This design was run with a modified .lib file in place of the original IHP SG13G2 PDK's. Gate delays, capacitances and power were changed (see the excerpt below), so these are not the results of the original IHP SG13G2. The PDK's .lef, .gds and wire RC files are unchanged.

<file path="src/rtl/router_pkg.sv">
// Shared router constants and the receive-side deserializer state encoding.
package router_pkg;
    localparam int NUM_PORTS  = 8;
    localparam int PORT_W     = 3;
    localparam int PKT_DATA_W = 32;

    typedef enum logic [1:0] {ARM, IDLE, RECV, DROP} deser_state_t;
endpackage

</file>
<file path="src/rtl/port_deserializer_if.sv">
// Host-side valid/ready word bus of one port deserializer.
interface port_deserializer_if #(parameter int DATA_W = 32);
    logic              out_valid;
    logic              out_ready;
    logic [DATA_W-1:0] out_data;

    modport master (output out_valid, output out_data, input out_ready);
    modport slave  (input out_valid, input out_data, output out_ready);
endinterface

</file>
<file path="src/rtl/port_deser_fifo.sv">
// Show-ahead word FIFO; a push into a full FIFO is accepted when a pop happens on the same edge.
module port_deser_fifo #(
    parameter int DATA_W = 32,
    parameter int DEPTH  = 4
) (
    input  logic                     clock,
    input  logic                     reset_n,
    input  logic                     push,
    input  logic [DATA_W-1:0]        push_data,
    input  logic                     pop,
    output logic                     accept,
    output logic                     valid,
    output logic [DATA_W-1:0]        head,
    output logic [$clog2(DEPTH):0]   count
);
    localparam int AW = $clog2(DEPTH);

    logic [DATA_W-1:0] mem [DEPTH];
    logic [AW-1:0]     rd_ptr, wr_ptr;

    assign valid  = (count != '0);
    assign accept = push && ((count != (AW+1)'(DEPTH)) || pop);
    // Head reads as zero when empty so the bus shows 0 out of reset.
    assign head   = valid ? mem[rd_ptr] : '0;

    always_ff @(posedge clock) begin
        if (accept) mem[wr_ptr] <= push_data;
    end

    always_ff @(posedge clock or negedge reset_n) begin
        if (!reset_n) begin
            rd_ptr <= '0;
            wr_ptr <= '0;
            count  <= '0;
        end else begin
            if (accept) wr_ptr <= wr_ptr + 1'b1;
            if (pop)    rd_ptr <= rd_ptr + 1'b1;
            case ({accept, pop})
                2'b10:   count <= count + 1'b1;
                2'b01:   count <= count - 1'b1;
                default: count <= count;
            endcase
        end
    end
endmodule

</file>
<file path="src/rtl/port_deserializer.sv">
// Reassembles one router output port's LSB-first serial packets into words and buffers them.
// Optional length checking is built when PORT_DESER_ERRCHK_EN is defined.
module port_deserializer
    import router_pkg::*;
#(
    parameter int DATA_W     = PKT_DATA_W,
    parameter int FIFO_DEPTH = 4,
    parameter int PORT_ID    = 0
) (
    input  logic                          clock,
    input  logic                          reset_n,
    input  logic                          frame_n,
    input  logic                          valid_n,
    input  logic                          din,
    port_deserializer_if.master           out_bus,
    output logic [PORT_W-1:0]             out_port,
    output logic [$clog2(FIFO_DEPTH):0]   fifo_count,
    output logic                          overflow,
    output logic                          err_len,
    output logic [7:0]                    pkt_count
);
    localparam int BW = $clog2(DATA_W + 1);

    deser_state_t      state, state_nxt;
    logic [DATA_W-1:0] shift, shift_nxt, bit_word;
    logic [BW-1:0]     bit_cnt, cnt_nxt;
    logic              eop, len_ok, push, pop, accept;

    assign out_port = PORT_W'(PORT_ID);
    assign pop      = out_bus.out_valid && out_bus.out_ready;
    // A bit beyond DATA_W shifts out of range and leaves the word untouched.
    assign bit_word = shift | ({{(DATA_W-1){1'b0}}, din} << bit_cnt);

`ifdef PORT_DESER_ERRCHK_EN
    logic drop_end;
`endif

    always_comb begin
        state_nxt = state;
        shift_nxt = shift;
        cnt_nxt   = bit_cnt;
        eop       = 1'b0;
        len_ok    = 1'b0;
`ifdef PORT_DESER_ERRCHK_EN
        drop_end  = 1'b0;
`endif
        case (state)
            ARM: if (frame_n) state_nxt = IDLE;
            IDLE: begin
                shift_nxt = '0;
                cnt_nxt   = '0;
                if (!valid_n) begin
                    if (frame_n) begin
                        eop    = 1'b1;
                        len_ok = (DATA_W == 1);
                    end else begin
                        shift_nxt = bit_word;
                        cnt_nxt   = BW'(1);
                        state_nxt = RECV;
                    end
                end
            end
            RECV: begin
                if (!valid_n) begin
                    if (bit_cnt == BW'(DATA_W)) begin
                        if (frame_n) begin
                            eop       = 1'b1;
                            state_nxt = IDLE;
                            shift_nxt = '0;
                            cnt_nxt   = '0;
                        end
`ifdef PORT_DESER_ERRCHK_EN
                        else state_nxt = DROP;
`endif
                    end else if (frame_n) begin
                        eop       = 1'b1;
                        len_ok    = (bit_cnt == BW'(DATA_W - 1));
                        state_nxt = IDLE;
                        shift_nxt = '0;
                        cnt_nxt   = '0;
                    end else begin
                        shift_nxt = bit_word;
                        cnt_nxt   = bit_cnt + 1'b1;
                    end
                end
            end
`ifdef PORT_DESER_ERRCHK_EN
            DROP: begin
                if (frame_n) begin
                    drop_end  = 1'b1;
                    state_nxt = IDLE;
                    shift_nxt = '0;
                    cnt_nxt   = '0;
                end
            end
`endif
            default: state_nxt = IDLE;
        endcase
    end

`ifdef PORT_DESER_ERRCHK_EN
    assign push = eop && len_ok;

    always_ff @(posedge clock or negedge reset_n) begin
        if (!reset_n) err_len <= 1'b0;
        else          err_len <= (eop && !len_ok) || drop_end;
    end
`else
    logic unused_len_ok;
    assign unused_len_ok = len_ok;
    assign push          = eop;
    assign err_len       = 1'b0;
`endif

    always_ff @(posedge clock or negedge reset_n) begin
        if (!reset_n) begin
            state     <= ARM;
            shift     <= '0;
            bit_cnt   <= '0;
            overflow  <= 1'b0;
            pkt_count <= '0;
        end else begin
            state     <= state_nxt;
            shift     <= shift_nxt;
            bit_cnt   <= cnt_nxt;
            overflow  <= push && !accept;
            if (accept) pkt_count <= pkt_count + 1'b1;
        end
    end

    port_deser_fifo #(.DATA_W(DATA_W), .DEPTH(FIFO_DEPTH)) u_fifo (
        .clock     (clock),
        .reset_n   (reset_n),
        .push      (push),
        .push_data (bit_word),
        .pop       (pop),
        .accept    (accept),
        .valid     (out_bus.out_valid),
        .head      (out_bus.out_data),
        .count     (fifo_count)
    );
endmodule

</file>
<file path="src/flat_wrapper.sv">
// flat-port wrapper written by rule: the top's interface ports become plain ports
module port_deserializer_flat import router_pkg::*;
#(
    parameter int DATA_W     = PKT_DATA_W,
    parameter int FIFO_DEPTH = 4,
    parameter int PORT_ID    = 0
)
  (clock, reset_n, frame_n, valid_n, din, out_port, fifo_count, overflow, err_len, pkt_count, out_bus_out_valid, out_bus_out_data, out_bus_out_ready);
  port_deserializer_if #(.DATA_W(DATA_W)) out_bus_i ();
  input  logic clock;
  input  logic reset_n;
  input  logic frame_n;
  input  logic valid_n;
  input  logic din;
  output logic [PORT_W-1:0] out_port;
  output logic [$clog2(FIFO_DEPTH):0] fifo_count;
  output logic overflow;
  output logic err_len;
  output logic [7:0] pkt_count;
  output wire logic [$bits(out_bus_i.out_valid)-1:0] out_bus_out_valid;
  output wire logic [$bits(out_bus_i.out_data)-1:0] out_bus_out_data;
  input wire logic [$bits(out_bus_i.out_ready)-1:0] out_bus_out_ready;
  assign out_bus_out_valid = out_bus_i.out_valid;
  assign out_bus_out_data = out_bus_i.out_data;
  assign out_bus_i.out_ready = out_bus_out_ready;
  port_deserializer #(.DATA_W(DATA_W), .FIFO_DEPTH(FIFO_DEPTH), .PORT_ID(PORT_ID)) u_core (.clock(clock), .reset_n(reset_n), .frame_n(frame_n), .valid_n(valid_n), .din(din), .out_bus(out_bus_i), .out_port(out_port), .fifo_count(fifo_count), .overflow(overflow), .err_len(err_len), .pkt_count(pkt_count));
endmodule
</file>
<file path="config.mk">
export PLATFORM = ihp-sg13g2
export DESIGN_NAME = port_deserializer_flat
export DESIGN_NICKNAME = d
export VERILOG_FILES = /design/src/rtl/router_pkg.sv /design/src/rtl/port_deserializer_if.sv /design/src/rtl/port_deser_fifo.sv /design/src/rtl/port_deserializer.sv /design/src/flat_wrapper.sv
export SDC_FILE = /design/constraint.sdc
export NUM_CORES = 1
export LEC_CHECK = 0
export BUFFER_PORTS_ARGS = -buffer_cell sg13g2_buf_2
export CELL_PAD_IN_SITES_DETAIL_PLACEMENT = 1
export CELL_PAD_IN_SITES_GLOBAL_PLACEMENT = 1
export CORE_MARGIN = 25
export CORE_UTILIZATION = 40
export CTS_BUF_LIST = sg13g2_buf_4
export CTS_CLUSTER_SIZE = 6
export DETAILED_ROUTE_END_ITERATION = 7
export LIB_FILES = /design/modified/sg13g2_stdcell_typ_1p20V_25C.lib
export PLACE_DENSITY = 0.7
export SLEW_MARGIN = 20
export SYNTH_ARGS = -nofsm -noshare
export SYNTH_HDL_FRONTEND = slang
export SYNTH_HIERARCHICAL = 1
export SYNTH_SLANG_ARGS = --single-unit
export TNS_END_PERCENT = 50
</file>
<file path="constraint.sdc">
create_clock -name clock -period 5.2 [get_ports clock]
set_clock_uncertainty 0.1 [all_clocks]
set_input_delay 0 -clock clock [delete_from_list [all_inputs] [get_ports clock]]
set_output_delay 0 -clock clock [all_outputs]
set_load 0.03 [all_outputs]
</file>
<file path="ihp-sg13g2_excerpts/config.mk">
# Some lines of ihp-sg13g2/config.mk
# The design's config.mk overrides what is set with ?=.
export DONT_USE_CELLS += \
sg13g2_lgcp_1 \
sg13g2_sighold \
sg13g2_slgcp_1 \
sg13g2_dfrbp_2
export IO_PLACER_V ?= Metal2
export IO_PLACER_H ?= Metal3
export CORE_MARGIN ?= 17.5
export PLACE_DENSITY ?= 0.65
export MIN_ROUTING_LAYER    ?= Metal2
export MAX_ROUTING_LAYER    ?= Metal5
</file>
<file path="ihp-sg13g2_excerpts/tech.lef">
# Some lines of ihp-sg13g2/lef/sg13g2_tech.lef
LAYER Metal1
  TYPE ROUTING ;
  DIRECTION HORIZONTAL ;
  PITCH 0.42 ;
  WIDTH 0.16 ;
END Metal1
LAYER Metal2
  TYPE ROUTING ;
  DIRECTION VERTICAL ;
  PITCH 0.48 ;
  WIDTH 0.20 ;
END Metal2
LAYER Metal3
  TYPE ROUTING ;
  DIRECTION HORIZONTAL ;
  PITCH 0.42 ;
  WIDTH 0.20 ;
END Metal3
LAYER Metal4
  TYPE ROUTING ;
  DIRECTION VERTICAL ;
  PITCH 0.48 ;
  WIDTH 0.20 ;
END Metal4
LAYER Metal5
  TYPE ROUTING ;
  DIRECTION HORIZONTAL ;
  PITCH 0.42 ;
  WIDTH 0.20 ;
END Metal5
# Some lines of ihp-sg13g2/lef/sg13g2_stdcell.lef
SITE CoreSite
  CLASS CORE ;
  SIZE 0.48 BY 3.78 ;
END CoreSite
</file>
<file path="ihp-sg13g2_excerpts/setRC.tcl">
# Some lines of ihp-sg13g2/setRC.tcl
# kohm/um and pF/um, for estimates until the routed wires are extracted.
set_layer_rc -layer Metal2 -resistance 2.53519E-03 -capacitance 1.69121E-04
set_layer_rc -layer Metal3 -resistance 1.54329E-03 -capacitance 1.82832E-04
set_layer_rc -layer Metal4 -resistance 6.31424E-04 -capacitance 1.66454E-04
set_layer_rc -layer Metal5 -resistance 6.84051E-04 -capacitance 8.57431E-05
set_wire_rc -signal -resistance 2.07259E-03 -capacitance 1.73072E-04
set_wire_rc -clock -resistance 2.48603E-03 -capacitance 1.44812E-04
</file>
<file path="ihp-sg13g2_excerpts/modified/cells.lib">
/* modified .lib (not the original values) */
/* An excerpt, not the whole library; the values are the modified ones that the flow read. It holds,
   for a selection of cell families, the type with the most instances after synthesis of the first
   run. It also covers part of the worst setup path after layout of the first run. Some of that
   path's arcs have their delay table, with only the index points near the path's slews and loads.
   Where several tables fit an arc's edges, the slowest sets its delay; tables that set no delay on
   this path are left out. Further tables are examples, with their first few index points only.
   Everything else is left out. */
/* /design/modified/sg13g2_stdcell_typ_1p20V_25C.lib (modified) */
library (sg13g2_stdcell_typ_1p20V_25C) {
  delay_model : table_lookup;
  capacitive_load_unit (1,pf);
  leakage_power_unit : "1pW";
  time_unit : "1ns";
  voltage_unit : "1V";
  nom_voltage : 1.2;
  power_lut_template (POWER_7x7ds1) {
    variable_1 : input_transition_time;
    variable_2 : total_output_net_capacitance;
  }
  lu_table_template (TIMING_DELAY_7x7ds1) {
    variable_1 : input_net_transition;
    variable_2 : total_output_net_capacitance;
  }
  power_lut_template (passive_POWER_7x1ds1) {
    variable_1 : input_transition_time;
  }
  cell (sg13g2_a21o_1) {
    area : 12.7008;
    cell_leakage_power : 182.04;
    pin (X) {
      direction : "output";
      function : "((A1*A2)+B1)";
      max_capacitance : 0.3;
      internal_power () {
        related_pin : "B1";
        rise_power (POWER_7x7ds1) {
          index_1 ("0.0186, 0.0966");
          index_2 ("0.001, 0.0234, 0.039");
          values ( \
            "0.00650967, 0.00694311, 0.0069446", \
            "0.00613884, 0.00650669, 0.00664636" \
          );
        }
      }
    }
    pin (A1) {
      direction : "input";
      capacitance : 0.00334262;
      rise_capacitance : 0.00333328;
      fall_capacitance : 0.00335198;
    }
    pin (A2) {
      direction : "input";
      capacitance : 0.00345303;
      rise_capacitance : 0.00350721;
      fall_capacitance : 0.00339883;
    }
    pin (B1) {
      direction : "input";
      capacitance : 0.0032369;
      rise_capacitance : 0.00331603;
      fall_capacitance : 0.00315779;
    }
  }
  cell (sg13g2_a21oi_1) {
    area : 9.072;
    pin (Y) {
      direction : "output";
      function : "!((A1*A2)+B1)";
      max_capacitance : 0.3;
      timing () {
        related_pin : "A2";
        timing_sense : negative_unate;
        timing_type : combinational;
        cell_rise (TIMING_DELAY_7x7ds1) {
          index_1 ("0.0966, 0.174, 0.3294");
          index_2 ("0.001, 0.0234");
          values ( \
            "0.0681621, 0.180102", \
            "0.0821115, 0.20293", \
            "0.100335, 0.243177" \
          );
        }
      }
    }
    pin (A1) {
      direction : "input";
      capacitance : 0.00370712;
      rise_capacitance : 0.00367268;
      fall_capacitance : 0.00374156;
    }
    pin (A2) {
      direction : "input";
      capacitance : 0.00375087;
      rise_capacitance : 0.00380786;
      fall_capacitance : 0.00369389;
    }
    pin (B1) {
      direction : "input";
      capacitance : 0.0035403;
      rise_capacitance : 0.00362702;
      fall_capacitance : 0.00345358;
    }
  }
  cell (sg13g2_and2_1) {
    area : 9.072;
    cell_leakage_power : 122.473;
    pin (X) {
      direction : "output";
      function : "(A*B)";
      max_capacitance : 0.3;
      timing () {
        related_pin : "A";
        timing_sense : positive_unate;
        timing_type : combinational;
        cell_rise (TIMING_DELAY_7x7ds1) {
          index_1 ("0.0186, 0.0966");
          index_2 ("0.001, 0.0234, 0.039");
          values ( \
            "0.0742532, 0.151292, 0.200239", \
            "0.110306, 0.188434, 0.237297" \
          );
        }
      }
    }
    pin (A) {
      direction : "input";
      capacitance : 0.00244086;
      rise_capacitance : 0.0024426;
      fall_capacitance : 0.00243911;
    }
    pin (B) {
      direction : "input";
      capacitance : 0.00243468;
      rise_capacitance : 0.00248592;
      fall_capacitance : 0.00238343;
    }
  }
  cell (sg13g2_buf_1) {
    area : 7.2576;
    cell_leakage_power : 84.9441;
    pin (X) {
      direction : "output";
      function : "A";
      max_capacitance : 0.3;
      timing () {
        related_pin : "A";
        timing_sense : positive_unate;
        timing_type : combinational;
        cell_rise (TIMING_DELAY_7x7ds1) {
          index_1 ("0.0186, 0.0966, 0.174, 0.3294, 0.6408");
          index_2 ("0.0234, 0.039, 0.0648, 0.108");
          values ( \
            "0.159135, 0.21927, 0.31853, 0.484337", \
            "0.205935, 0.266167, 0.365272, 0.531333", \
            "0.235675, 0.295793, 0.395065, 0.560904", \
            "0.279732, 0.339737, 0.43856, 0.604204", \
            "0.343631, 0.403121, 0.501819, 0.666848" \
          );
        }
      }
    }
    pin (A) {
      direction : "input";
      capacitance : 0.00276134;
      rise_capacitance : 0.00279713;
      fall_capacitance : 0.00272554;
    }
  }
  cell (sg13g2_dfrbpq_1) {
    area : 48.9888;
    cell_leakage_power : 377.782;
    pin (Q) {
      direction : "output";
      function : "IQ";
      max_capacitance : 0.3;
      timing () {
        related_pin : "CLK";
        timing_sense : non_unate;
        timing_type : rising_edge;
        cell_rise (TIMING_DELAY_7x7ds1) {
          index_1 ("0.0186, 0.0966");
          index_2 ("0.001, 0.0234, 0.039");
          values ( \
            "0.161001, 0.228203, 0.272818", \
            "0.199699, 0.267493, 0.312228" \
          );
        }
      }
    }
    pin (CLK) {
      direction : "input";
      capacitance : 0.00321283;
      rise_capacitance : 0.00344445;
      fall_capacitance : 0.00294261;
      internal_power () {
        rise_power (passive_POWER_7x1ds1) {
          index_1 ("0.0186, 0.0966, 0.174");
          values ( \
            "0.0175644, 0.0169502, 0.0169922" \
          );
        }
      }
    }
    pin (D) {
      direction : "input";
      capacitance : 0.00164676;
      rise_capacitance : 0.00163505;
      fall_capacitance : 0.00165848;
    }
    pin (RESET_B) {
      direction : "input";
      capacitance : 0.00590053;
      rise_capacitance : 0.00591204;
      fall_capacitance : 0.00589092;
    }
    ff (IQ,IQN) {
      clear : "RESET_B'";
      clocked_on : "CLK";
      next_state : "D";
    }
  }
  cell (sg13g2_inv_1) {
    area : 5.4432;
    cell_leakage_power : 44.7323;
    pin (Y) {
      direction : "output";
      function : "!(A)";
      max_capacitance : 0.3;
      timing () {
        related_pin : "A";
        timing_sense : negative_unate;
        timing_type : combinational;
        cell_rise (TIMING_DELAY_7x7ds1) {
          index_1 ("0.0186, 0.0966, 0.174");
          index_2 ("0.001, 0.0234, 0.039");
          values ( \
            "0.0191252, 0.0789541, 0.119167", \
            "0.0370451, 0.118462, 0.160278", \
            "0.0459971, 0.149758, 0.19645" \
          );
        }
      }
    }
    pin (A) {
      direction : "input";
      capacitance : 0.00255203;
      rise_capacitance : 0.00259809;
      fall_capacitance : 0.00250598;
    }
  }
  cell (sg13g2_mux2_1) {
    area : 18.144;
    cell_leakage_power : 179.827;
    pin (X) {
      direction : "output";
      function : "(!S*A0)+(S*A1)";
      max_capacitance : 0.3;
      timing () {
        related_pin : "S";
        timing_sense : negative_unate;
        timing_type : combinational;
        when : "(A0 * !A1)";
        cell_fall (TIMING_DELAY_7x7ds1) {
          index_1 ("0.0966, 0.174, 0.3294, 0.6408");
          index_2 ("0.001, 0.0234");
          values ( \
            "0.182312, 0.252277", \
            "0.204862, 0.274702", \
            "0.237209, 0.307149", \
            "0.284522, 0.354487" \
          );
        }
      }
      internal_power () {
        related_pin : "S";
        rise_power (POWER_7x7ds1) {
          index_1 ("0.0186, 0.0966");
          index_2 ("0.001, 0.0234, 0.039");
          values ( \
            "0.00998445, 0.0104031, 0.0104334", \
            "0.00988397, 0.0102814, 0.0103456" \
          );
        }
      }
    }
    pin (A0) {
      direction : "input";
      capacitance : 0.00283616;
      rise_capacitance : 0.00287947;
      fall_capacitance : 0.00279284;
    }
    pin (A1) {
      direction : "input";
      capacitance : 0.0029423;
      rise_capacitance : 0.00298544;
      fall_capacitance : 0.00289917;
    }
    pin (S) {
      direction : "input";
      capacitance : 0.00515132;
      rise_capacitance : 0.00519852;
      fall_capacitance : 0.00510411;
    }
  }
  cell (sg13g2_nand2_1) {
    area : 7.2576;
    cell_leakage_power : 63.3716;
    pin (Y) {
      direction : "output";
      function : "!(A*B)";
      max_capacitance : 0.3;
    }
    pin (A) {
      direction : "input";
      capacitance : 0.0031168;
      rise_capacitance : 0.00316185;
      fall_capacitance : 0.00307176;
    }
    pin (B) {
      direction : "input";
      capacitance : 0.00321637;
      rise_capacitance : 0.00334371;
      fall_capacitance : 0.00308902;
    }
  }
  cell (sg13g2_nand2b_1) {
    area : 9.072;
    pin (Y) {
      direction : "output";
      function : "!(!A_N*B)";
      max_capacitance : 0.3;
      timing () {
        related_pin : "B";
        timing_sense : negative_unate;
        timing_type : combinational;
        cell_fall (TIMING_DELAY_7x7ds1) {
          index_1 ("0.174, 0.3294, 0.6408");
          index_2 ("0.0234, 0.039");
          values ( \
            "0.17696, 0.237581", \
            "0.222295, 0.290346", \
            "0.29304, 0.37681" \
          );
        }
      }
    }
    pin (A_N) {
      direction : "input";
      capacitance : 0.00242155;
      rise_capacitance : 0.00245387;
      fall_capacitance : 0.00238924;
    }
    pin (B) {
      direction : "input";
      capacitance : 0.0032674;
      rise_capacitance : 0.00339521;
      fall_capacitance : 0.0031396;
    }
  }
  cell (sg13g2_nor2b_1) {
    area : 9.072;
    cell_leakage_power : 136.771;
    pin (Y) {
      direction : "output";
      function : "!(A+!B_N)";
      max_capacitance : 0.3;
    }
    pin (A) {
      direction : "input";
      capacitance : 0.00356665;
      rise_capacitance : 0.0036568;
      fall_capacitance : 0.00347649;
    }
    pin (B_N) {
      direction : "input";
      capacitance : 0.00276443;
      rise_capacitance : 0.00280128;
      fall_capacitance : 0.0027276;
    }
  }
  cell (sg13g2_nor3_2) {
    area : 16.3296;
    pin (Y) {
      direction : "output";
      function : "!(A+B+C)";
      max_capacitance : 0.6;
      timing () {
        related_pin : "C";
        timing_sense : negative_unate;
        timing_type : combinational;
        cell_rise (TIMING_DELAY_7x7ds1) {
          index_1 ("0.0966, 0.174, 0.3294, 0.6408");
          index_2 ("0.0468, 0.078");
          values ( \
            "0.257383, 0.382918", \
            "0.285238, 0.41072", \
            "0.339255, 0.468545", \
            "0.427616, 0.574822" \
          );
        }
      }
    }
    pin (A) {
      direction : "input";
      capacitance : 0.00702682;
      rise_capacitance : 0.00694657;
      fall_capacitance : 0.00710707;
    }
    pin (B) {
      direction : "input";
      capacitance : 0.0070172;
      rise_capacitance : 0.00701518;
      fall_capacitance : 0.0070192;
    }
    pin (C) {
      direction : "input";
      capacitance : 0.00679766;
      rise_capacitance : 0.00700664;
      fall_capacitance : 0.00658866;
    }
  }
  cell (sg13g2_o21ai_1) {
    area : 9.072;
    cell_leakage_power : 93.7136;
    pin (Y) {
      direction : "output";
      function : "!((A1+A2)*B1)";
      max_capacitance : 0.3;
      timing () {
        related_pin : "B1";
        timing_sense : negative_unate;
        timing_type : combinational;
        when : "(!A1 * A2)";
        cell_fall (TIMING_DELAY_7x7ds1) {
          index_1 ("0.0186, 0.0966, 0.174");
          index_2 ("0.001, 0.0234, 0.039");
          values ( \
            "0.0363337, 0.149251, 0.225725", \
            "0.0610693, 0.196237, 0.273862", \
            "0.0742042, 0.236403, 0.319294" \
          );
        }
      }
    }
    pin (A1) {
      direction : "input";
      capacitance : 0.00296696;
      rise_capacitance : 0.00304848;
      fall_capacitance : 0.00288545;
    }
    pin (A2) {
      direction : "input";
      capacitance : 0.00293973;
      rise_capacitance : 0.00310424;
      fall_capacitance : 0.00277522;
    }
    pin (B1) {
      direction : "input";
      capacitance : 0.00282447;
      rise_capacitance : 0.00290367;
      fall_capacitance : 0.00274528;
    }
  }
  cell (sg13g2_or2_1) {
    area : 9.072;
    cell_leakage_power : 130.98;
    pin (X) {
      direction : "output";
      function : "(A+B)";
      max_capacitance : 0.3;
      timing () {
        related_pin : "A";
        timing_sense : positive_unate;
        timing_type : combinational;
        cell_rise (TIMING_DELAY_7x7ds1) {
          index_1 ("0.0186, 0.0966, 0.174");
          index_2 ("0.001, 0.0234, 0.039");
          values ( \
            "0.0653854, 0.141916, 0.192298", \
            "0.108495, 0.185632, 0.236076", \
            "0.136297, 0.214442, 0.264838" \
          );
        }
      }
    }
    pin (A) {
      direction : "input";
      capacitance : 0.00212313;
      rise_capacitance : 0.002115;
      fall_capacitance : 0.00213124;
    }
    pin (B) {
      direction : "input";
      capacitance : 0.00197552;
      rise_capacitance : 0.00202011;
      fall_capacitance : 0.00193093;
    }
  }
  cell (sg13g2_tiehi) {
    area : 7.2576;
    cell_leakage_power : 36.5816;
    pin (L_HI) {
      direction : "output";
      function : "1";
    }
  }
  cell (sg13g2_xnor2_1) {
    area : 14.5152;
    cell_leakage_power : 190.872;
    pin (Y) {
      direction : "output";
      function : "!(A^B)";
      max_capacitance : 0.3;
      timing () {
        related_pin : "A";
        timing_sense : non_unate;
        timing_type : combinational;
        cell_rise (TIMING_DELAY_7x7ds1) {
          index_1 ("0.0186, 0.0966, 0.174");
          index_2 ("0.001, 0.0234, 0.039");
          values ( \
            "0.0435169, 0.149132, 0.221078", \
            "0.0655502, 0.174866, 0.247103", \
            "0.0792378, 0.197094, 0.269954" \
          );
        }
      }
    }
    pin (A) {
      direction : "input";
      capacitance : 0.00607153;
      rise_capacitance : 0.00610738;
      fall_capacitance : 0.00603569;
    }
    pin (B) {
      direction : "input";
      capacitance : 0.00549537;
      rise_capacitance : 0.00551838;
      fall_capacitance : 0.00547237;
    }
  }
}
</file>
Results with the modified .lib:
======== Word level (Yosys, flattened, before mapping) ========
Memories as Yosys holds them, arrays and structs flattened.
Cells that the tools add are included.
storage, ports and cells
  memory bits (read-only) ................. 0
  bits of input ports ..................... 6
  word-level logic and storage cells ...... 64
  memories ................................ 1
  flip-flop bits (word level) ............. 56
  RAM bits ................................ 128
  latch bits .............................. 0
cells by class
  bitwise operators ....................... 1
  multipliers ............................. 0
  equality and inequality tests ........... 10
  reduce and logical (&&, ||, !) cells .... 12
  shift-type cells ........................ 1
  add/sub/neg operators ................... 6
  mux-type cells .......................... 25
  divide/modulo/power cells ............... 0
  magnitude comparators ................... 0
memories
  memory             depth  bits a word  read ports  clocked after Yosys merged registers in  write ports  line                   text
  u_core.u_fifo.mem  4      32           1           0                                        1            port_deser_fifo.sv:18  logic [DATA_W-1:0] mem [DEPTH];
operators with widths
  cell                   count
  $mux W32               6
  $pmux W32 S2           1
  $or A32 B32 Y32        1
  $shl A1 B6 Y32         1
  $mux W6                5
  $pmux W6 S2            1
  $add A8 B1 Y8 const B  1
  $mux W2                4
  $add A6 B1 Y6 const B  1
  $eq A6 B6 Y1 const B   1
  $mux W1                6
  $ne A2 B2 Y1 const B   3
  $ne A3 B3 Y1 const B   2
  $pmux W2 S3            1
  $pmux W3 S2            1
  $reduce_and A3 Y1      2
  $add A2 B1 Y2 const B  2
  $eq A2 B1 Y1 const B   2
  $eq A2 B2 Y1 const B   2
  $reduce_bool A2 Y1     2
  $add A3 B1 Y3 const B  1
  $logic_and A1 B1 Y1    3
  $reduce_bool A3 Y1     1
  $sub A3 B1 Y3 const B  1
  other kinds (4)        4

======== Longest topological paths before layout ========
Gate-level depths: netlist of the first run.
  depth in word-level cells ............... 6
  mapped depth ............................ 14

======== By module ========
The synthesis of the first run kept the hierarchy.
modules (own cells, without submodules)
  module             times used  seq. area each (um^2)  area an instance (um^2)  cells each
  port_deser_fifo    1           6613.5                 11107.8                  385
  port_deserializer  1           2400.5                 4597.5                   275

======== Worst setup path after synthesis of the first run ========
No wires, ideal clock.
  path type ............................... reg-to-reg
  from .................................... register u_core.u_fifo.count[0]
  to ...................................... register u_core.pkt_count[7]
  period minus slack after synthesis ...... 2.381 ns
  path buffers ............................ 3
  cell stages (with the launch flop) ...... 15
  data arrival time ....................... 2.154 ns
  required time ........................... 4.973 ns
  slack ................................... 2.819 ns
  path through ............................ dfrbpq_1 > or2_2 > buf_8 > nor2_1 > buf_1 > inv_1 > and2_1 > nand2b_1 > o21ai_1 > buf_4 > inv_1 > nand4_1 > nor3_1 > nand2_1 > xnor2_1
on the way
  cells in the longest elaborated chain, start to end .. 4
ends and longest elaborated chain
  element                   line                      text
  start: declaration        port_deser_fifo.sv:14     output logic [$clog2(DEPTH):0] count
  start signal: assignment  port_deser_fifo.sv:39     2'b10: count <= count + 1'b1;
  start signal: assignment  port_deser_fifo.sv:40     2'b01: count <= count - 1'b1;
  start signal: assignment  port_deser_fifo.sv:41     default: count <= count;
  $reduce_bool A3 Y1        port_deser_fifo.sv:21     assign valid = (count != '0);
  via out_bus_out_valid     flat_wrapper.sv:20        output wire logic [$bits(out_bus_i.out_valid)-1:0] out_bus_out_valid;
  $logic_and A1 B1 Y1       port_deserializer.sv:30   assign pop = out_bus.out_valid && out_bus.out_ready;
  via u_core.pop            port_deserializer.sv:27   logic eop, len_ok, push, pop, accept;
  $logic_or A1 B1 Y1        port_deser_fifo.sv:22     assign accept = push && ((count != (AW+1)'(DEPTH)) || pop);
  $logic_and A1 B1 Y1       port_deser_fifo.sv:22
  via u_core.accept         port_deserializer.sv:27
  end signal: assignment    port_deserializer.sv:127  if (accept) pkt_count <= pkt_count + 1'b1;
  end: declaration          port_deserializer.sv:20   output logic [7:0] pkt_count
The timed path passes the listed nets, and every way through them passes these cells.
A chain may end at the register's enable or synchronous reset.

======== Worst setup path in the final report of the first run ========
  from .................................... register u_core.state[0]
  to ...................................... memory u_core.u_fifo.mem[1][31]
on the way
  cells in the longest elaborated chain, start to end .. 6
ends and longest elaborated chain
  element                                       line                      text
  start: declaration                            port_deserializer.sv:24   deser_state_t state, state_nxt;
  start signal: assignment                      port_deserializer.sv:123  state <= state_nxt;
  $eq A2 B1 Y1 or $eq A2 B2 Y1 (tied branches)  port_deserializer.sv:47   case (state)
  $reduce_or A2 Y1 (no source line) *           n/a
  $mux W1 *                                     n/a
  via u_core.eop                                port_deserializer.sv:27
  $logic_and A1 B1 Y1 *                         port_deser_fifo.sv:22
  $mux W1 *                                     port_deser_fifo.sv:27     if (accept) mem[wr_ptr] <= push_data;
  $mux W1 (not written as such) *               port_deser_fifo.sv:27
  end: declaration                              port_deser_fifo.sv:18
The timed path passes the listed nets; every way through them passes the cells marked *.

======== The excerpt's cells in the synthesized netlist of the first run ========
instances and area
  cell                           count  area of all instances (um^2)
  dfrbpq_1                       184    9013.9
  mux2_1                         131    2376.9
  nand2_1                        48     348.4
  nor2b_1                        43     390.1
  o21ai_1                        42     381.0
  a21o_1                         32     406.4
  buf_1                          15     108.9
  xnor2_1                        10     145.2
  inv_1                          10     54.4
  and2_1                         8      72.6
  a21oi_1                        7      63.5
  nand2b_1                       7      63.5
  nor3_2                         4      65.3
  or2_1                          2      18.1
  tiehi                          1      7.3
  types not in the excerpt (15)  116    2189.8
  all cells                      660    15705.3

======== Slew, load and delay along the final worst setup path of the first run ========
With extracted wires. A load is pins plus wire; the timer also models wire resistance, so a delay can differ from the table's value at that load.
launch
  path type ............................... reg-to-reg
  clock arrival at the launching flip-flop .. 0.6124 ns
arcs
  cell      pins      edge in and out  wire delay to the input (ns)  input slew (ns)  load capacitance (pF)  cell delay (ns)  output arrival (ns)
  dfrbpq_1  CLK -> Q  rise -> rise     0.0000                        0.0671           0.0330                 0.2801           0.8925
  buf_1     A -> X    rise -> rise     0.0004                        0.1436           0.0303                 0.2505           1.1434
  nand2b_1  B -> Y    rise -> fall     0.0003                        0.1790           0.0301                 0.2043           1.3479
  a21oi_1   A2 -> Y   fall -> rise     0.0002                        0.1704           0.0204                 0.1853           1.5335
  o21ai_1   B1 -> Y   rise -> fall     0.0003                        0.1624           0.0296                 0.2629           1.7966
  nor3_2    C -> Y    fall -> rise     0.0003                        0.2286           0.0564                 0.3426           2.1396
  buf_1     A -> X    rise -> rise     0.0011                        0.3505           0.0430                 0.3584           2.4991
  buf_1     A -> X    rise -> rise     0.0008                        0.2498           0.0306                 0.2844           2.7843
  buf_1     A -> X    rise -> rise     0.0005                        0.1812           0.0529                 0.3507           3.1355
  mux2_1    S -> X    rise -> fall     0.0009                        0.3037           0.0050                 0.2445           3.3809
end of the path
  data arrival time ....................... 3.3810 ns
  required time ........................... 5.5947 ns
  slack ................................... 2.2137 ns

Results with the modified .lib:
==> flow_metrics.env, run 1 <==
export IMPL_relSlewSlack_pct=75.3
export IMPL_min_period_ps=2990
export IMPL_track_usage_pct=6.48
export IMPL_wl_metal4_um=770
export IMPL_p_per_area_mw_per_mm2=267
export IMPL_nFillCells=2461
export IMPL_initial_core_util_pct=40.5
export IMPL_clk_latency_ps=620
export IMPL_worst_pin_slew_ps=618
export IMPL_post_route_drc_count=0
export IMPL_final_common_cell="dfrbpq_1"
export IMPL_dr_total_vias=5533
export IMPL_cts_sinks=184
export IMPL_metal2_length_mm=15.3
export IMPL_antenna_found_initial=0
export IMPL_cts_buffers=49
export IMPL_crit_type="register to register"
export IMPL_synthFlopType="dfrbpq_1"
export IMPL_portBuffers=50
export IMPL_taps=0
export IMPL_slew_viol_final=0
export IMPL_violations="fanout limit"
export IMPL_drv_fanout=1
export IMPL_status="finished with violations"
export IMPL_cp_arrival_ps=3380
export IMPL_reg2reg_slack_ps=2210
export IMPL_hpwl_mm=22.3
export IMPL_firstDrtPassIters=4
export IMPL_setup_viol=0
export IMPL_die_area_mm2=0.0616
export IMPL_synth_area_leaders="dfrbpq_1 (57%), mux2_1 (15%), mux4_1 (7.8%), a21o_1 (2.6%), nor2b_1 (2.5%)"
export IMPL_rsz0062_at_grt="false"
export IMPL_wl_per_cell_um=32.3
export IMPL_finalHoldViolCount=0
export IMPL_totalWireLength_mm=29.5
export IMPL_syn_area_per_cell_um2=23.8
export IMPL_die_w_um=248
export IMPL_antenna_cells=0
export IMPL_areaGrowthSynthToFinish_pct=13.3
export IMPL_yosys_area_top_type="dfrbpq_1"
export IMPL_synth_area_mm2=0.0157
export IMPL_row_count=52
export IMPL_synth_seq_cells=184
export IMPL_multiInputGateArea_mm2=0.00609
export IMPL_grt_pass1_vias=6271
export IMPL_crit_path_start_kind="register"
export IMPL_core_area_mm2=0.0388
export IMPL_post_route_cells_drive_above_1_share_pct=11.5
export IMPL_cts_resized_gates=0
export IMPL_yosysTopAreaCellShare_pct=57.4
export IMPL_p_leak_nw=861
export IMPL_hold_path_class="primary input to async pin"
export IMPL_critical_path_required_ps=5590
export IMPL_mostFrequentLayoutCells="dfrbpq_1 (184), mux2_1 (131), tiehi (128)"
export IMPL_gp_congestion=0.500
export IMPL_yosysSeqAreaShare_pct=57.4
export IMPL_peakVddDrop_mv=3.10
export IMPL_cts_hold_buf=7
export IMPL_seq_area_mm2=0.00901
export IMPL_wl_metal3_mm=13.4
export IMPL_grt_pass1_wl_mm=45.9
export IMPL_vias_per_cell=6.06
export IMPL_drt_antenna_violating_nets=0
export IMPL_cts_root_buffer="buf_4"
export IMPL_maxCapViolations=0
export IMPL_syn_inst=660
export IMPL_endpoint_kind="register"
export IMPL_critPathMaxFanout=8
export IMPL_clk_path_buf_depth=3
export IMPL_final_area_mm2=0.0178
export IMPL_finalCritPeriodShare_pct=57.4
export IMPL_grt_max_degree=17
export IMPL_dr_first_iter_drc_count=243
export IMPL_final_nets=913
export IMPL_max_freq_mhz=335
export IMPL_synth_cell_types=30
export IMPL_clk_pin_slew_worst_paths_ps=70
export IMPL_cts_tree="built"
export IMPL_dpl_cell_area_mm2=0.0169
export IMPL_htreeDepth=5
export IMPL_postCtsSetupBuffers=0
export IMPL_finalCoreUtilization_pct=45.9
export IMPL_yosysWarnings=5
export IMPL_die_h_um=248
export IMPL_pin_count=55
export IMPL_gr_total_overflow=0
export IMPL_tns_ps=0
-- flip-flops by register name (all words and copies together), names as in the netlist --
name / cells
u_core/u_fifo/mem: 128
u_core/shift: 32
u_core/u_fifo/rd_ptr: 2
u_core/bit_cnt: 6
u_core/state: 2
u_core/u_fifo/count: 3
u_core/u_fifo/wr_ptr: 2
u_core/overflow: 1
u_core/pkt_count: 8
-- path summary, 6_finish.rpt --
path                                                  from                                  end  cells after the start
max                            u_core/state[0]$_DFFE_PN0P_   u_core/u_fifo/mem[1][31]$_DFFE_PP_                      9
min                                                reset_n   u_core/u_fifo/count[1]$_DFFE_PN0P_                      2
max reg2reg                    u_core/state[0]$_DFFE_PN0P_   u_core/u_fifo/mem[1][31]$_DFFE_PP_                      9
min reg2reg                u_core/pkt_count[7]$_DFFE_PN0P_      u_core/pkt_count[7]$_DFFE_PN0P_                      1
max in group asynchronous                          reset_n          u_core/shift[2]$_DFFE_PN0P_                      5
min in group clock                       out_bus_out_ready  u_core/u_fifo/rd_ptr[0]$_DFFE_PN0P_                      4
-- cells in the mapped netlist, types with 5 or more instances --
cell type and number:
a21o_1 32, a21oi_1 7, and2_1 8, buf_1 15, buf_2 12, buf_8 10, dfrbpq_1 184, inv_1 10
mux2_1 131, mux4_1 32, nand2_1 48, nand2b_1 7, nand3_1 16, nor2_1 20, nor2b_1 43, nor3_1 5
o21ai_1 42, xnor2_1 10
-- per-layer routing --
metal	share of wire, %	GRT usage (%)	vias to the layer above
Metal3	45	10.6	84
Metal1	-	-	2892
Metal4	2.6	0.0703	0
Metal2	52	15.8	2557
Metal5	0	0	-
-- through the flow --
| step | instances | setup slack (ps) | power [mW] | hold WS [ps] |
|---|---|---|---|---|
| final | 913 | 2210 | 4.75 | 145 |
| after floorplan | 790 | 2820 | 3.93 | -0.0810 |
| after global placement | 849 | 2410 | 4.05 | 162 |
| after global routing | 913 | 1970 | 4.88 | 89.1 |
| after CTS | 913 | 2220 | 4.78 | 111 |
| after detailed placement | 849 | 2250 | 4.07 | 164 |
-- power by group --
| part | internal [mW] | switching [mW] |
|---|---|---|
| combinational | 0.449 | 0.307 |
| clock | 0.375 | 0.372 |
| sequential | 3.19 | 0.0609 |
| total | 4.01 | 0.740 |
-- logic make-up after synthesis --
logic type / synth area share, %
buf+inv: 3.71
xor+xnor: 1.29
compound gates: 5.69
simple gates: 8.92
other cells: 0.0924
flops: 57.4
mux: 22.9
-- critical path: stages, from the launching register on --
cell and delay (ps):
dfrbpq_1 280, buf_1 250, nand2b_1 200, a21oi_1 190
o21ai_1 260, nor3_2 340, buf_1 360, buf_1 280
buf_1 350, mux2_1 240
-- area by class of cell --
type | count | share of cell area (%)
Sequential cell | 184 | 50.6
Timing Repair Buffer | 106 | 5.19
Tie cell | 132 | 5.38
Clock inverter | 8 | 0.245
Clock buffer | 49 | 4.00
Multi-Input combinational cell | 424 | 34.2
Inverter | 10 | 0.306
(Power assumes the default switching activity.)
==> run 2, diff against run 1 <==
PLACE_DENSITY = 0.73   (was 0.7)
clock period = 2.4 ns   (was 5.2 ns; I/O delays follow)
Results with the modified .lib:
==> run 2 against run 1 <==
  * The flow still finishes with violations (fanout limit)
  * Largest cell class unchanged
  * Total power increased by 120%
  * Cell area increased by 0.72%
  * Via count fell by 0.83%
  * Critical endpoint is now out_bus_out_data[16]
  * First-iteration DRC count fell by 7.8%
  * Wire length fell by 3.8%
  * Non-clock buffer count rose by 11
  * Register-to-register slack lost 2000 ps
  * Sequential share of layout area is 0.36 points lower
==> flow_metrics.env, run 2 (same netlist as run 1, synthesis figures left out) <==
export IMPL_status="finished with violations"
export IMPL_violations="fanout limit"
export IMPL_gp_congestion=0.488
export IMPL_p_int_mw=8.71
export IMPL_postCtsSetupBuffers=0
export IMPL_cts_buffers=49
export IMPL_die_w_um=248
export IMPL_initial_core_util_pct=40.5
export IMPL_nFillCells=2477
export IMPL_track_usage_pct=6.22
export IMPL_dr_total_vias=5487
export IMPL_power_share_clock_pct=15.7
export IMPL_relSlewSlack_pct=78.3
export IMPL_final_common_cell="dfrbpq_1"
export IMPL_r2r_end="u_core/u_fifo/mem[2][3]$_DFFE_PP_"
export IMPL_layout_setup_ws_ps=225
export IMPL_post_route_cells_drive_above_1_share_pct=13.6
export IMPL_drv_fanout=1
export IMPL_hold_ws_ps=109
export IMPL_cp_arrival_ps=2080
export IMPL_cts_root_buffer="buf_4"
export IMPL_firstDrtPassIters=4
export IMPL_antenna_found_initial=0
export IMPL_clk_path_buf_depth=3
export IMPL_hpwl_mm=21.0
export IMPL_r2r_start="u_core/u_fifo/count[0]$_DFFE_PN0P_"
export IMPL_reg2reg_depth=9
export IMPL_post_place_ws_ps=226
export IMPL_largest_register="u_core/u_fifo/mem"
export IMPL_tns_ps=0
export IMPL_finalCritPeriodShare_pct=90.6
export IMPL_die_area_mm2=0.0616
export IMPL_cts_tree="built"
export IMPL_crit_path_start_kind="register"
export IMPL_maxCapViolations=0
export IMPL_pin_count=55
export IMPL_p_seq_share_pct=68.3
export IMPL_clk_pin_slew_worst_paths_ps=70
export IMPL_taps=0
export IMPL_areaGrowthSynthToFinish_pct=14.2
export IMPL_dr_first_iter_drc_count=224
export IMPL_dpl_cell_area_mm2=0.0170
export IMPL_mostFrequentLayoutCells="dfrbpq_1 (184), mux2_1 (131), tiehi (128)"
export IMPL_portBuffers=50
export IMPL_peakVddDrop_mv=8.72
export IMPL_endpoint_kind="primary output"
export IMPL_grt_pass1_vias=6276
export IMPL_final_area_mm2=0.0179
export IMPL_rsz0062_at_grt="false"
export IMPL_wl_per_cell_um=30.7
export IMPL_grt_pass1_wl_mm=44.2
export IMPL_antenna_cells=0
export IMPL_cp_endpoint="out_bus_out_data[16]"
export IMPL_htreeDepth=5
export IMPL_post_route_drc_count=0
export IMPL_totalWireLength_mm=28.4
export IMPL_slew_viol_final=0
export IMPL_core_area_mm2=0.0388
export IMPL_cp_startpoint="u_core/u_fifo/rd_ptr[1]$_DFFE_PN0P_"
export IMPL_setup_viol=0
export IMPL_die_h_um=248
export IMPL_final_nets=924
export IMPL_total_power_mw=10.3
export IMPL_largest_reg_flops=128
export IMPL_clk_latency_ps=620
export IMPL_switching_power_mw=1.60
export IMPL_worst_pin_slew_ps=544
export IMPL_p_leak_nw=857
export IMPL_max_freq_mhz=460
export IMPL_crit_type="register to primary output"
export IMPL_cts_sinks=184
export IMPL_finalHoldViolCount=0
export IMPL_row_count=52
export IMPL_gr_total_overflow=0
export IMPL_min_period_ps=2180
export IMPL_top_regs="u_core/u_fifo/mem: 128 flops, u_core/shift: 32 flops, u_core/pkt_count: 8 flops"
export IMPL_reg2reg_slack_ps=250
export IMPL_vias_per_cell=5.94
export IMPL_combPwrFrac_pct=15.9
export IMPL_critPathMaxFanout=8
export IMPL_grt_max_degree=17
export IMPL_hold_path_class="primary input to async pin"
export IMPL_critical_path_required_ps=2300
export IMPL_p_per_area_mw_per_mm2=575
export IMPL_switching_share_pct=15.5
export IMPL_drt_antenna_violating_nets=0
==> run 2: metrics by stage <==
step	util, %	instances
final	46.2	924
after global routing	46.2	924
after detailed placement	43.9	860
after floorplan	-	790
after CTS	46.2	924
after global placement	43.9	858
==> run 2: metal layers <==
layer / part of all wire [%] / GRT usage (%) / up-vias / wire length, um
Metal5: 0 / 0 / - / 0
Metal1: - / - / 2912 / -
Metal3: 47 / 10.6 / 27 / 13300
Metal2: 52 / 14.7 / 2548 / 14900
Metal4: 0.71 / 0 / 0 / 201
==> run 2: timing repair <==
item	in CTS	in global routing
endpoints found under the setup margin	8	16
gates cloned	0	0
gates resized for setup	3	4
endpoints found under the hold margin	159	0
hold buffers	7	0
==> run 2: critical path: stages, from the launching register on <==
cell and delay (ps):
dfrbpq_1 340, buf_2 320, buf_2 320, mux4_1 180, nor2b_1 110, buf_2 180
==> run 2: final cells by class <==
type,instances,area (um2),area share [%]
inverter,10,54.4,0.304
clock inverter,8,43.5,0.243
sequential,184,9010,50.3
timing repair buffer,117,1050,5.87
tie,132,958,5.34
multi-input combinational,424,6090,34.0
clock buffer,49,711,3.97
==> run 2: worst min-delay path by stage <==
stage / from / slack, ps / end / cells past startpoint
after global routing: reset_n / 90 / u_core/u_fifo/count[2]$_DFFE_PN0P_ / 2
after floorplan: reset_n / -0.08 / u_core/bit_cnt[0]$_DFFE_PN0P_ / 0
after global placement: frame_n / 170 / u_core/state[0]$_DFFE_PN0P_ / 3
after CTS: reset_n / 100 / u_core/u_fifo/count[1]$_DFFE_PN0P_ / 2
after detailed placement: frame_n / 170 / u_core/state[0]$_DFFE_PN0P_ / 3
final: reset_n / 110 / u_core/u_fifo/count[1]$_DFFE_PN0P_ / 2
==> run 2: power by group through the flow <==
stage / Sequential [mW] / Clock [mW] / Combinational (mW)
after global placement: 7.17 / 0 / 1.62
final: 7.04 / 1.62 / 1.64
after floorplan: 7.17 / 0 / 1.34
after global routing: 7.05 / 1.80 / 1.75
after CTS: 7.05 / 1.66 / 1.65
after detailed placement: 7.18 / 0 / 1.64
==> run 3, diff against run 2 <==
RECOVER_POWER = 100   (was not set)
Results with the modified .lib:
==> run 3 against run 2 <==
  * The run still ends with fanout limit unresolved
  * Combinational power is essentially flat
  * Fmax shrank 0.91%
  * Sequential power about the same
  * First-iteration DRC count decreased by 0.45%
  * Clock-buffer cell count unchanged
  * Die area did not move
  * Utilization down 0.18 points
  * Critical path depth up 5
  * Critical path type is now register to register
  * Largest cell class unchanged
  * Largest power group unchanged
==> flow_metrics.env, run 3 (same netlist as run 1, synthesis figures left out) <==
export IMPL_status="finished with violations"
export IMPL_violations="fanout limit"
export IMPL_power_share_clock_pct=15.8
export IMPL_min_delay_path_depth=5
export IMPL_drt_antenna_violating_nets=0
export IMPL_hp_start="frame_n"
export IMPL_dr_total_vias=5486
export IMPL_post_route_drc_count=0
export IMPL_grt_pass1_vias=6276
export IMPL_maxCapViolations=0
export IMPL_initial_core_util_pct=40.5
export IMPL_largest_register="u_core/u_fifo/mem"
export IMPL_finalCritPeriodShare_pct=91.5
export IMPL_antenna_cells=0
export IMPL_p_leak_nw=857
export IMPL_cts_root_buffer="buf_4"
export IMPL_final_nets=924
export IMPL_combPwrFrac_pct=15.8
export IMPL_relSlewSlack_pct=77.9
export IMPL_clk_path_buf_depth=3
export IMPL_drv_fanout=1
export IMPL_die_w_um=248
export IMPL_vias_per_cell=5.94
export IMPL_min_to="u_core/bit_cnt[1]$_DFFE_PN0P_"
export IMPL_mostFrequentLayoutCells="dfrbpq_1 (184), mux2_1 (131), tiehi (128)"
export IMPL_gp_congestion=0.488
export IMPL_final_area_mm2=0.0179
export IMPL_pin_count=55
export IMPL_cts_sinks=184
export IMPL_die_area_mm2=0.0616
export IMPL_min_period_ps=2200
export IMPL_p_per_area_mw_per_mm2=576
export IMPL_switching_share_pct=15.5
export IMPL_peakVddDrop_mv=8.75
export IMPL_grt_max_degree=17
export IMPL_core_area_mm2=0.0388
export IMPL_max_freq_mhz=456
export IMPL_final_common_cell="dfrbpq_1"
export IMPL_grt_pass1_wl_mm=44.2
export IMPL_finalHoldViolCount=0
export IMPL_switching_power_mw=1.60
export IMPL_p_int_mw=8.69
export IMPL_gr_total_overflow=0
export IMPL_clk_pin_slew_worst_paths_ps=60
export IMPL_cts_buffers=49
export IMPL_dr_first_iter_drc_count=223
export IMPL_post_route_cells_drive_above_1_share_pct=9.74
export IMPL_crit_path_start_kind="register"
export IMPL_dpl_cell_area_mm2=0.0170
export IMPL_row_count=52
export IMPL_wl_per_cell_um=30.7
export IMPL_rsz0062_at_grt="false"
export IMPL_firstDrtPassIters=4
export IMPL_reg2reg_depth=10
export IMPL_setup_viol=0
export IMPL_critical_path_required_ps=2800
export IMPL_reg2reg_slack_ps=200
export IMPL_areaGrowthSynthToFinish_pct=13.7
export IMPL_taps=0
export IMPL_endpoint_kind="register"
export IMPL_die_h_um=248
export IMPL_r2r_end="u_core/u_fifo/mem[3][26]$_DFFE_PP_"
export IMPL_largest_reg_flops=128
export IMPL_crit_type="register to register"
export IMPL_worst_pin_slew_ps=554
export IMPL_tns_ps=0
export IMPL_hpwl_mm=21.0
export IMPL_track_usage_pct=6.22
export IMPL_top_regs="u_core/u_fifo/mem: 128 flops, u_core/shift: 32 flops, u_core/pkt_count: 8 flops"
export IMPL_nFillCells=2488
export IMPL_p_seq_share_pct=68.5
export IMPL_clk_latency_ps=620
export IMPL_portBuffers=50
export IMPL_r2r_start="u_core/u_fifo/count[0]$_DFFE_PN0P_"
export IMPL_cp_arrival_ps=2590
export IMPL_slew_viol_final=0
export IMPL_antenna_found_initial=0
export IMPL_cts_tree="built"
export IMPL_critPathMaxFanout=8
export IMPL_htreeDepth=5
export IMPL_totalWireLength_mm=28.4
export IMPL_hold_path_class="primary input to register"
[run 3: cell types whose count changed in the layout (fill, tap and decap cells not counted)]
cell / previous run / this run
buf_1: 39 / 74
buf_2: 69 / 34
nor3_1: 5 / 6
nor3_2: 4 / 3
[run 3: worst max-delay path, stage by stage (launching register included)]
cell	delay [ps]
dfrbpq_1	270
or2_2	170
nor2_1	60
inv_1	50
and2_1	170
nand2b_1	110
nor2_1	60
nor3_1	130
buf_1	370
buf_1	360
mux2_1	230
[run 3: layer usage]
metal   wire (um)  vias up  track usage (%)
Metal2      14900     2550             14.7
Metal5          0        -                0
Metal3      13300       25             10.6
Metal4        127        0                0
Metal1          -     2911                -
[run 3: power by group through the flow]
stage	Sequential [mW]	Clock, mW	Combinational (mW)
2_1_floorplan	7.17	0	1.34
3_3_place_gp	7.17	0	1.62
3_5_place_dp	7.18	0	1.64
4_1_cts	7.05	1.66	1.65
5_1_grt	7.05	1.80	1.73
6_report	7.04	1.62	1.62
[run 3: metrics by stage]
stage          setup slack [ps]  total power, mW  hold WS (ps)  utilization, %  cells
3_3_place_gp                324             8.79           169            43.9    858
5_1_grt                    4.42             10.6           110            46.1    924
6_report                    205             10.3           142            46.1    924
2_1_floorplan              18.9             8.51       -0.0810               -    790
4_1_cts                    83.9             10.4           105            46.2    924
3_5_place_dp                226             8.81           168            43.9    860
[run 3: what timing repair did]
action | in CTS | in global routing
hold endpoints to repair | 159 | 0
gates resized for setup | 3 | 4
hold buffers | 7 | 0
setup buffers | 0 | 0
setup endpoints to repair | 8 | 16
[run 3: worst max path at each step]
stage | from | to | slack [ps] | depth (start not counted)
after floorplan | u_core/u_fifo/count[0]$_DFFE_PN0P_ | u_core/pkt_count[7]$_DFFE_PN0P_ | 20 | 14
after global placement | u_core/u_fifo/count[0]$_DFFE_PN0P_ | u_core/u_fifo/mem[2][25]$_DFFE_PP_ | 320 | 9
after detailed placement | u_core/u_fifo/count[0]$_DFFE_PN0P_ | u_core/u_fifo/mem[2][4]$_DFFE_PP_ | 230 | 9
after CTS | u_core/u_fifo/count[0]$_DFFE_PN0P_ | out_bus_out_data[24] | 80 | 7
after global routing | u_core/u_fifo/count[0]$_DFFE_PN0P_ | out_bus_out_data[24] | 4 | 7
final | u_core/u_fifo/count[0]$_DFFE_PN0P_ | u_core/u_fifo/mem[3][26]$_DFFE_PP_ | 200 | 10
[run 3: final cells by class]
class                           count  area [um2]  area share [%]
Clock inverter                      8        43.5           0.244
Tie cell                          132         958            5.36
Inverter                           10        54.4           0.305
Multi-Input combinational cell    424        6090            34.1
Sequential cell                   184        9010            50.5
Timing Repair Buffer              117         989            5.54
Clock buffer                       49         711            3.98
